--- config.mk ---
export PLATFORM = asap7
export DESIGN_NAME = gon_y_bus_driver
export DESIGN_NICKNAME = d
export VERILOG_FILES = /design/src/rtl/gon_y_bus_driver.sv
export SDC_FILE = /design/constraint.sdc
export NUM_CORES = 1
export LEC_CHECK = 0
export ABC_CLOCK_PERIOD_IN_PS = 247
export BUFFER_PORTS_ARGS = -buffer_cell BUFx2_ASAP7_75t_R
export CAP_MARGIN = 20
export CORE_MARGIN = 1
export CORE_UTILIZATION = 40
export CORNER = BC
export CTS_BUF_LIST = BUFx4_ASAP7_75t_R BUFx8_ASAP7_75t_R
export CTS_CLUSTER_SIZE = 14
export DETAILED_ROUTE_END_ITERATION = 10
export GPL_TIMING_DRIVEN = 0
export PLACE_DENSITY_LB_ADDON = 0.2
export SETUP_SLACK_MARGIN = 2.0
export SLEW_MARGIN = 20
export SYNTH_ARGS = -nofsm -noshare
export SYNTH_HDL_FRONTEND = slang
export SYNTH_SLANG_ARGS = --single-unit
--- constraint.sdc ---
# times in ps, capacitances in fF
create_clock -name clk -period 247 [get_ports clk]
set_input_delay 12.35 -clock clk [delete_from_list [all_inputs] [get_ports clk]]
set_output_delay 12.35 -clock clk [all_outputs]
set_load 3 [all_outputs]
--- src/rtl/gon_y_bus_driver.sv ---
// GON Y-bus source stage: packet FIFO, registered Y-bus driver with
// enable/ready handshake, row-ID shadow broadcast and stall counter.
module gon_y_bus_driver #(
    parameter int NUM_ROWS   = 12,
    parameter int ROW_LEN    = 4,
    parameter int ID_LEN     = 5,
    parameter int VALUE_LEN  = 32,
    parameter int FIFO_DEPTH = 4
) (
    input  logic                          clk,
    input  logic                          rst,
    input  logic                          cfg_we,
    input  logic [$clog2(NUM_ROWS)-1:0]   cfg_row,
    input  logic [ROW_LEN-1:0]            cfg_id,
    input  logic                          cfg_commit,
    output logic [NUM_ROWS*ROW_LEN-1:0]   id_bus,
    output logic                          set_id,
    input  logic                          in_valid,
    output logic                          in_ready,
    input  logic [ROW_LEN-1:0]            in_row_tag,
    input  logic [ID_LEN-1:0]             in_col_tag,
    input  logic [VALUE_LEN-1:0]          in_value,
    output logic [ROW_LEN-1:0]            bus_tag,
    output logic [ID_LEN-1:0]             bus_tag_id,
    output logic [VALUE_LEN-1:0]          bus_value,
    output logic                          bus_enable,
    input  logic                          bus_ready,
    output logic                          busy,
    input  logic                          stall_clr,
    output logic [15:0]                   stall_cnt
);

    localparam int AW    = $clog2(FIFO_DEPTH);
    localparam int PKT_W = ROW_LEN + ID_LEN + VALUE_LEN;

    typedef enum logic [1:0] {
        IDLE   = 2'd0,
        ISSUE  = 2'd1,
        COMMIT = 2'd2
    } state_t;

    state_t state, state_next;

    logic [PKT_W-1:0] mem [FIFO_DEPTH];
    logic [AW-1:0]    wr_ptr, rd_ptr;
    logic [AW:0]      count;
    logic             empty, full, push, pop;
    logic             commit_pend, commit_pend_next, commit_req, transfer;

    logic [ROW_LEN-1:0]   head_tag;
    logic [ID_LEN-1:0]    head_id;
    logic [VALUE_LEN-1:0] head_value;

    assign empty      = (count == '0);
    assign full       = (count == (AW+1)'(FIFO_DEPTH));
    assign in_ready   = rst & ~full;
    assign push       = in_valid & in_ready;
    assign transfer   = bus_enable & bus_ready;
    assign commit_req = commit_pend | cfg_commit;
    assign busy       = ~empty | bus_enable | commit_pend | (state == COMMIT);

    assign {head_tag, head_id, head_value} = mem[rd_ptr];

    // Packet storage; contents need no reset since the pointers gate them
    always_ff @(posedge clk) begin
        if (push) mem[wr_ptr] <= {in_row_tag, in_col_tag, in_value};
    end

    // FIFO pointers and occupancy; power-of-2 depth lets pointers wrap naturally
    always_ff @(posedge clk) begin
        if (!rst) begin
            wr_ptr <= '0;
            rd_ptr <= '0;
            count  <= '0;
        end else begin
            if (push) wr_ptr <= wr_ptr + AW'(1);
            if (pop)  rd_ptr <= rd_ptr + AW'(1);
            case ({push, pop})
                2'b10:   count <= count + (AW+1)'(1);
                2'b01:   count <= count - (AW+1)'(1);
                default: count <= count;
            endcase
        end
    end

    // Next-state logic: a commit request always outranks issuing the next packet
    always_comb begin
        state_next       = state;
        pop              = 1'b0;
        commit_pend_next = commit_pend;
        case (state)
            IDLE: begin
                if (commit_req) begin
                    state_next = COMMIT;
                end else if (!empty) begin
                    state_next = ISSUE;
                    pop        = 1'b1;
                end
            end
            ISSUE: begin
                commit_pend_next = commit_req;
                if (transfer) begin
                    if (commit_req) begin
                        state_next = COMMIT;
                    end else if (!empty) begin
                        pop = 1'b1;
                    end else begin
                        state_next = IDLE;
                    end
                end
            end
            COMMIT: begin
                state_next       = IDLE;
                commit_pend_next = cfg_commit;
            end
            default: state_next = IDLE;
        endcase
    end

    // FSM state, registered bus outputs and the set_id strobe
    always_ff @(posedge clk) begin
        if (!rst) begin
            state       <= IDLE;
            commit_pend <= 1'b0;
            bus_enable  <= 1'b0;
            set_id      <= 1'b0;
            bus_tag     <= '0;
            bus_tag_id  <= '0;
            bus_value   <= '0;
        end else begin
            state       <= state_next;
            commit_pend <= commit_pend_next;
            bus_enable  <= (state_next == ISSUE);
            set_id      <= (state_next == COMMIT);
            if (pop) begin
                bus_tag    <= head_tag;
                bus_tag_id <= head_id;
                bus_value  <= head_value;
            end else if (transfer) begin
                bus_tag    <= '0;
                bus_tag_id <= '0;
                bus_value  <= '0;
            end
        end
    end

    // Row-ID shadow registers; out-of-range rows are dropped
    always_ff @(posedge clk) begin
        if (!rst) begin
            id_bus <= '0;
        end else if (cfg_we && (32'(cfg_row) < NUM_ROWS)) begin
            id_bus[cfg_row*ROW_LEN +: ROW_LEN] <= cfg_id;
        end
    end

    // Saturating stall counter; clear wins over increment
    always_ff @(posedge clk) begin
        if (!rst) begin
            stall_cnt <= '0;
        end else if (stall_clr) begin
            stall_cnt <= '0;
        end else if (bus_enable && !bus_ready && stall_cnt != '1) begin
            stall_cnt <= stall_cnt + 16'd1;
        end
    end

endmodule

[Word-level counts from Yosys, hierarchy flattened]
Memories as Yosys holds them, arrays and structs flattened. A register that Yosys moved wholly into a read port is not among the register bits.
Cells that the tools add are included.
Widths: inputs -> output; s select.
Storage, ports and cells
  flip-flop bits (word level): 117
  RAM bits: 164
  logic and storage cells: 73
  memories kept: 1
Operators by class
  add/subtract/negate cells: 6
  magnitude comparators: 1
  equal/unequal tests: 8
  shifts and indexed selects: 2
  multiplexer cells: 23
  bitwise logic cells: 10
  reduce and logical (&&, ||, !) cells: 10
Memory list
  mem: depth 4, bits a word 41, read ports 1, clocked after memory_dff 1, write ports 1, RTL line 44  | logic [PKT_W-1:0] mem [FIFO_DEPTH];
Operator list (number)
  $mux 32: 2
  $bwmux 48: 1
  $shift 4x34->48 const A: 1
  $shiftx 4x34->48: 1
  $neg 6->34: 1
  $add 16x1->16 const B: 1
  $ne 16x16->1 const B: 1
  $mux 2: 7
  $mux 5: 2
  $mux 4: 2
  $eq 2x1->1 const B: 3
  $eq 2x2->1 const B: 3
  $pmux 3 s2: 1
  $reduce_bool 2->1: 3
  $mux 1: 5
  $add 2x1->2 const B: 2
  $lt 4x4->1 const B: 1
  $or 1x1->1: 4
  $pmux 1 s2: 2
  $pmux 2 s2: 1
  $add 3x1->3 const B: 1
  $and 1x1->1: 3
  $eq 3x3->1 const B: 1
  $logic_and 1x1->1: 3
  other kinds (6): 8

[Longest topological paths before layout]
Gate-level depths: netlist of run 1.
  depth after elaboration: 7
  mapped depth: 8

[Least setup slack after synthesis of run 1]
Ideal clock, no wire load.
  path type: flip-flop to flip-flop
  from: reg state[0]
  to: reg count[1]
  library setup time: 15.0 ps
  arrival: 182.9 ps
  slack: 49.1 ps
  stages on the path, launching flop included: 7
  clock period less this slack: 197.9 ps
  cell sequence: DFFHQNx1 OR2x2 BUFx6f AND5x2 OR3x1 AND4x1 AO21x2
Between the ends
  word-level cells in the longest chain between the ends: 4
  elaborated cells on any way between the ends: 7
  classes of those cells: eq/ne (3); mux (2); reduce/logical (2)
RTL lines
  start: declaration: RTL line 42  | state_t state, state_next;
  start signal: assignment: RTL line 131  | state <= state_next;
  $eq 2x1->1 / $logic_not 2->1 (equally long branches): RTL line 91  | case (state)
  $pmux 1 s2 (*): RTL line 91
  $eq 2x1->1 / $eq 2x2->1 (equally long branches): RTL line 78  | case ({push, pop})
  $pmux 3 s2 / $reduce_bool 2->1 (equally long branches)
  end signal: assignment: RTL line 79  | 2'b10: count <= count + (AW+1)'(1);
  end signal: assignment: RTL line 80  | 2'b01: count <= count - (AW+1)'(1);
  end signal: assignment: RTL line 81  | default: count <= count;
  end: declaration: RTL line 46  | logic [AW:0] count;
Every way passes the cells marked *; elsewhere a longest branch is shown, timed or not.
A chain may end at the register's enable or synchronous reset.

[Worst setup path in the final report of run 1]
  from: reg count[2]
  to: mem mem[1][21] in the netlist's numbering
Between the ends
  word-level cells in the longest chain between the ends: 6
RTL lines
  $eq 3x3->1: RTL line 55  | assign full = (count == (AW+1)'(FIFO_DEPTH));
  $not 1->1: RTL line 56  | assign in_ready = rst & ~full;
  $and 1x1->1: RTL line 56
  $and 1x1->1: RTL line 57  | assign push = in_valid & in_ready;
  $mux 1: RTL line 66  | if (push) mem[wr_ptr] <= {in_row_tag, in_col_tag, in_value};
  $mux 1 (not written as such): RTL line 66
  end: declaration: RTL line 44
Every way passes these cells.

==> flow_metrics.py, run 1 <==
metrics = {
    "run_status": {
        "status": "finished clean",
    },
    "job": {
        "max-cap-violations": 0,
    },
    "cts": {
        "cts_buffers": 35,
        "cts_tree": "done",
        "cts_buffer_depth": 3,
        "clk_latency_ps": 63,
        "htreeDepth": 2,
        "cts-root-buf": "BUFx8",
        "path_clk_slew_ps": 12,
        "cts_sinks": 281,
    },
    "power_and_ir_drop": {
        "finalPower_mw": 6.11,
        "peakVddDrop_v": 0.00822,
        "p_per_area_mw_per_mm2": 27600,
        "p_leak_nw": 143,
    },
    "sta": {
        "fin_setup_tns_ps": 0,
        "slew_viol_final": 0,
        "finalSetupViolCount": 0,
        "holdWs_ps": 3.37,
        "period_minus_slack_ps": 219,
        "rsz0062_at_grt": "false",
        "finalHoldViolations": 0,
        "max_slew_margin_pct": 83.0,
        "min_period_over_period_pct": 88.7,
        "fin_skew_ps": 4.22,
        "max_freq_mhz": 4560,
        "max_slew.worst_pin.slew_ps": 54.5,
    },
    "drt": {
        "drt_iter0_drc": 273,
        "wl_m3_um": 1970,
        "vias": 13500,
        "first_pass_iters": 4,
        "detail_route.vias_per_cell": 6.67,
        "wirelength_um": 4200,
        "wl_m4_um": 334,
        "m2_length_um": 1760,
        "drt-wirelength-per-cell_um": 2.08,
        "ant_nets": 0,
        "drc_errors": 0,
        "dr.max_layer_used": "M5",
    },
    "cells_and_area": {
        "multi_input_comb_area_um2": 82.3,
        "drive_gt1_share_pct": 41.8,
        "fin_nets": 1902,
        "fillers": 2517,
        "seq_area_um2": 81.9,
        "area_growth_pct": 21.5,
        "diodes": 0,
        "design_area_um2": 221,
        "fin_cells": 2017,
    },
    "worst_setup_path": {
        "r2r_end": "mem[1][21]$_DFFE_PP_",
        "path_max_fanout": 10,
        "reg2reg_depth": 7,
        "crit_arrival_ps": 274,
        "cp_data_required_time_ps": 302,
        "cp-end-kind": "register",
        "rrSetupSlack_ps": 28,
        "start_kind": "register",
        "r2r-start": "count[2]$_SDFFE_PN0P_",
        "critPathKind": "register to register",
    },
    "yosys": {
        "syn_nets": 1498,
        "synth_seq_area_share_pct": 45.0,
        "syn_area_um2": 182,
        "ys_ff_latch": 281,
        "yosysUniqueCellTypes": 31,
        "synthCells": 1442,
        "ys_warn_count": 1,
        "syn_area_per_cell_um2": 0.126,
    },
    "worst_hold_path": {
        "holdPathEnd": "mem[3][10]$_DFFE_PP_",
        "worst_hold_path_type": "input port to register",
        "hold_path_depth": 5,
        "holdCritStartpoint": "in_value[10]",
    },
    "placement": {
        "portBuffers": 160,
        "gp_congestion": 0.560,
        "hpwl_um": 2860,
        "place_area_um2": 198,
        "placed_cells": 1758,
    },
    "floorplan": {
        "dieArea_um2": 545,
        "row_count": 78,
        "die_height_um": 23.3,
        "core-area_um2": 448,
        "io-pin-count": 165,
        "start_util_pct": 40.6,
        "dieWidth_um": 23.3,
    },
    "global_route": {
        "grt_first_pass_wirelength_um": 6460,
        "first_global_vias": 12600,
        "track_usage_pct": 9.26,
        "grt_max_degree": 12,
        "overflow": 0,
    },
}
==> critical path, cell delays in order (launching register included) <==
cell and delay, ps:
DFFHQNx1 53, INVx1 20, AOI21x1 27, AND3x1 26, BUFx6f 19, BUFx2 27
AO21x1 18, BUFx2 13
==> layer usage <==
metal  vias to the layer above  GRT usage [%]
M4                         133           2.15
M3                         624           18.6
M5                           0           2.49
M1                        5474              -
M2                        7228           21.9
M7                           -              0
M6                           0              0
==> final cells by class <==
cell class,count,area share (%)
sequential,281,37.0
tap,156,2.06
clock buffer,48,3.43
inverter,208,4.11
timing repair buffer,367,12.1
clock inverter,4,0.132
multi-input combinational,858,37.2
buffer,95,3.97
==> Yosys cell counts, drive strengths merged <==
library cell / instances / area share (%)
AND2: 33 / 1.6
AND3: 21 / 1.0
AND4: 5 / 0.29
AND5: 2 / 0.22
AO21: 190 / 9.1
AO32: 3 / 0.19
AOI21: 9 / 0.58
AOI211: 2 / 0.19
BUF: 95 / 4.8
DFFHQN: 281 / 45
INV: 208 / 5.0
NAND2: 115 / 5.5
NAND3: 1 / 0.088
NOR2: 215 / 10
NOR3: 1 / 0.088
OA21: 93 / 5.2
OA211: 122 / 7.8
OAI21: 4 / 0.26
OR2: 5 / 0.24
OR3: 14 / 0.67
OR4: 7 / 0.39
OR5: 5 / 0.32
XNOR2: 11 / 0.99
==> where the power goes <==
part | internal (mW) | total [mW] | switching, mW
Combinational | 1.08 | 1.88 | 0.796
Sequential | 2.48 | 2.82 | 0.339
Clock | 0.787 | 1.40 | 0.616
==> stage by stage <==
step	utilization, %	worst slack [ps]
3_3_place_gp	44.3	35.7
6_report	49.4	27.9
5_1_grt	49.4	21.6
2_1_floorplan	-	49.1
4_1_cts	49.4	30.2
3_5_place_dp	44.3	35.6
==> state kept, by name, summed over array words and instances (netlist names), named ones only <==
signal	flops
mem	164
id_bus	48
bus_value	32
stall_cnt	16
bus_tag_id	5
bus_tag	4
count	3
rd_ptr	2
wr_ptr	2
commit_pend	1
set_id	1
state	1
==> how the worst max path moves through the flow <==
stage	start	to	slack, ps	cells past startpoint
after floorplan	state[0]$_SDFF_PN0_	count[1]$_SDFFE_PN0P_	49	6
after detailed placement	state[0]$_SDFF_PN0_	bus_tag[0]$_SDFFE_PN0P_	36	6
final	count[2]$_SDFFE_PN0P_	mem[1][21]$_DFFE_PP_	28	7
after CTS	count[2]$_SDFFE_PN0P_	mem[1][23]$_DFFE_PP_	30	7
after global routing	count[2]$_SDFFE_PN0P_	mem[1][22]$_DFFE_PP_	22	7
after global placement	state[0]$_SDFF_PN0_	bus_tag[0]$_SDFFE_PN0P_	36	6
==> placed cells by master (no fill, tap or decap), drive strengths merged <==
master,n
INV,212
AND3,21
NAND2,115
OAI21,4
OR2,5
OR5,5
AO21,190
NOR2,215
OA21,93
NOR3,1
XNOR2,11
BUF,510
AND4,5
AOI21,9
DFFHQN,281
AOI211,2
AO32,3
OA211,122
NAND3,1
AND2,33
OR4,7
OR3,14
AND5,2
==> cells by family after synthesis <==
| kind of cell | after synthesis | synth area share (%) |
|---|---|---|
| XOR/XNOR | 11 | 0.993 |
| flip-flops | 281 | 45.0 |
| AND/OR/NAND/NOR | 424 | 20.8 |
| buffers and inverters | 303 | 9.82 |
| AO/OA/AOI/OAI | 423 | 23.4 |
==> repair_timing <==
action                                 in CTS  in global routing
setup buffers                               0                  0
hold buffers                              207                  0
endpoints found under the hold margin     242                  0
gates resized for setup                     0                  0
setup endpoints to repair                   0                  0
Note: power is estimated with default switching activity, not from simulation.
==> run 2: changes to the inputs <==
- PLACE_DENSITY: unset -> 0.7
- PLACE_DENSITY_LB_ADDON: 0.2 -> unset
- SETUP_SLACK_MARGIN: 2.0 -> 30.0
==> flow_metrics.py, run 2 (synthesis gave the netlist of run 1 again) <==
metrics = {
    "placement": {
        "portBuffers": 160,
        "place_area_um2": 198,
        "gp_congestion": 0.552,
        "hpwl_um": 2800,
    },
    "global_route": {
        "track_usage_pct": 8.91,
        "overflow": 0,
        "grt_max_degree": 12,
        "first_global_vias": 12600,
        "grt_first_pass_wirelength_um": 6260,
    },
    "sta": {
        "min_period_over_period_pct": 85.5,
        "rsz0062_at_grt": "false",
        "max_slew_margin_pct": 83.1,
        "finalSetupViolCount": 0,
        "period_minus_slack_ps": 211,
        "finalHoldViolations": 0,
        "max_slew.worst_pin.slew_ps": 54.1,
        "slew_viol_final": 0,
        "fin_setup_tns_ps": 0,
        "max_freq_mhz": 4740,
        "fin_skew_ps": 4.14,
    },
    "cells_and_area": {
        "multi_input_comb_area_um2": 82.3,
        "diodes": 0,
        "largest_register": "mem",
        "fillers": 2361,
        "fin_nets": 1886,
        "area_growth_pct": 21.7,
        "design_area_um2": 222,
        "drive_gt1_share_pct": 41.6,
        "finish.utilization_pct": 49.5,
        "reg_top3": "mem (164), id_bus (48), bus_value (32)",
        "layout_common_cells": "BUFx2 (415), DFFHQNx1 (280), NOR2x1 (215)",
        "largest_reg_flops": 164,
        "layout_commonest_cell": "BUFx2",
        "seq_area_um2": 82.0,
    },
    "drt": {
        "drc_errors": 0,
        "drt_iter0_drc": 289,
        "detail_route.vias_per_cell": 6.66,
        "wl_m4_um": 418,
        "wirelength_um": 4050,
        "drt-wirelength-per-cell_um": 2.02,
        "vias": 13400,
        "ant_nets": 0,
        "first_pass_iters": 4,
        "wl_m3_um": 1930,
        "m2_length_um": 1590,
    },
    "cts": {
        "cts_buffer_depth": 3,
        "clk_latency_ps": 63,
        "cts_tree": "done",
        "cts_sinks": 281,
        "path_clk_slew_ps": 12,
        "cts-root-buf": "BUFx8",
        "htreeDepth": 2,
        "cts_buffers": 35,
    },
    "power_and_ir_drop": {
        "p_per_area_mw_per_mm2": 28200,
        "peakVddDrop_v": 0.00739,
        "p_leak_nw": 144,
        "finalPower_mw": 6.25,
    },
    "worst_setup_path": {
        "cp_cell_sequence": "AND2x4, AOI21x1, AND3x1, BUFx6f, BUFx4f, NOR2x1, AO21x1, BUFx2",
        "crit_arrival_ps": 267,
        "cp-end-kind": "register",
        "r2r_end": "mem[0][39]$_DFFE_PP_",
        "cpMaxStageDelayCell": "DFFHQNx1",
        "crit_buf_inv": 3,
        "critPathKind": "register to register",
        "rrSetupSlack_ps": 36,
        "cp_data_required_time_ps": 303,
        "start_kind": "register",
        "path_max_fanout": 10,
        "critPathCapture": "mem[0][39]$_DFFE_PP_",
        "cp.depth": 8,
        "r2r-start": "count[0]$_SDFFE_PN0P_",
        "startpoint": "count[0]$_SDFFE_PN0P_",
        "cp_top_family": "simple AND/OR/NAND/NOR gates",
        "reg2reg_depth": 8,
        "max_stage_delay_ps": 49,
    },
    "worst_hold_path": {
        "holdCritStartpoint": "in_value[13]",
        "hold_path_depth": 5,
        "worst_hold_path_type": "input port to register",
    },
    "floorplan": {
        "start_util_pct": 40.6,
        "dieWidth_um": 23.3,
        "die_height_um": 23.3,
        "row_count": 78,
        "io-pin-count": 165,
        "core-area_um2": 448,
        "dieArea_um2": 545,
    },
    "job": {
        "max-cap-violations": 0,
    },
    "run_status": {
        "status": "finished clean",
    },
}
-- run 2: tightest hold or removal path, stage by stage --
cell and delay (ps):
BUFx2 10, BUFx2 12, BUFx2 12, BUFx2 15
AO21x1 15
-- run 2: timing repair --
action | CTS | global route
setup endpoints to repair | 0 | 33
gates resized for setup | 0 | 1
endpoints found under the hold margin | 237 | 0
setup buffers | 0 | 2
hold buffers | 189 | 0
-- run 2: cell type report --
class,instances,share of cell area (%)
timing repair buffer,351,11.6
buffer,95,3.96
multi-input combinational,858,37.1
sequential,281,37.0
clock buffer,58,4.22
inverter,208,4.10
clock inverter,1,0.0263
tap,156,2.05
-- run 2: how the worst min path moves through the flow --
| stage | slack [ps] | to |
|---|---|---|
| 5_1_grt | 0.8 | mem[0][13]$_DFFE_PP_ |
| 3_5_place_dp | 32 | mem[3][24]$_DFFE_PP_ |
| 3_3_place_gp | 32 | mem[0][13]$_DFFE_PP_ |
| 2_1_floorplan | 16 | mem[1][32]$_DFFE_PP_ |
| 4_1_cts | 0.3 | mem[1][19]$_DFFE_PP_ |
| 6_report | 3 | mem[1][13]$_DFFE_PP_ |
-- run 2: where the power goes --
group | switching, mW | internal [mW]
clock network | 0.612 | 0.960
registers | 0.340 | 2.48
logic | 0.784 | 1.07
-- run 2: metal layers --
| layer | part of all wire, % | vias up | track usage [%] |
|---|---|---|---|
| M4 | 10 | 120 | 2.42 |
| M2 | 39 | 7077 | 20.7 |
| M7 | 0 | - | 0 |
| M6 | 0 | 0 | 0 |
| M1 | - | 5450 | - |
| M3 | 48 | 731 | 18.2 |
| M5 | 2.8 | 0 | 2.05 |
-- run 2: metrics by stage --
stage	hold slack (ps)	std cells	worst slack (ps)
6_report	3.39	2008	35.9
3_5_place_dp	32.3	1758	37.0
2_1_floorplan	15.9	1442	49.1
4_1_cts	0.252	2006	32.3
5_1_grt	0.796	2008	29.9
3_3_place_gp	31.7	1758	37.5
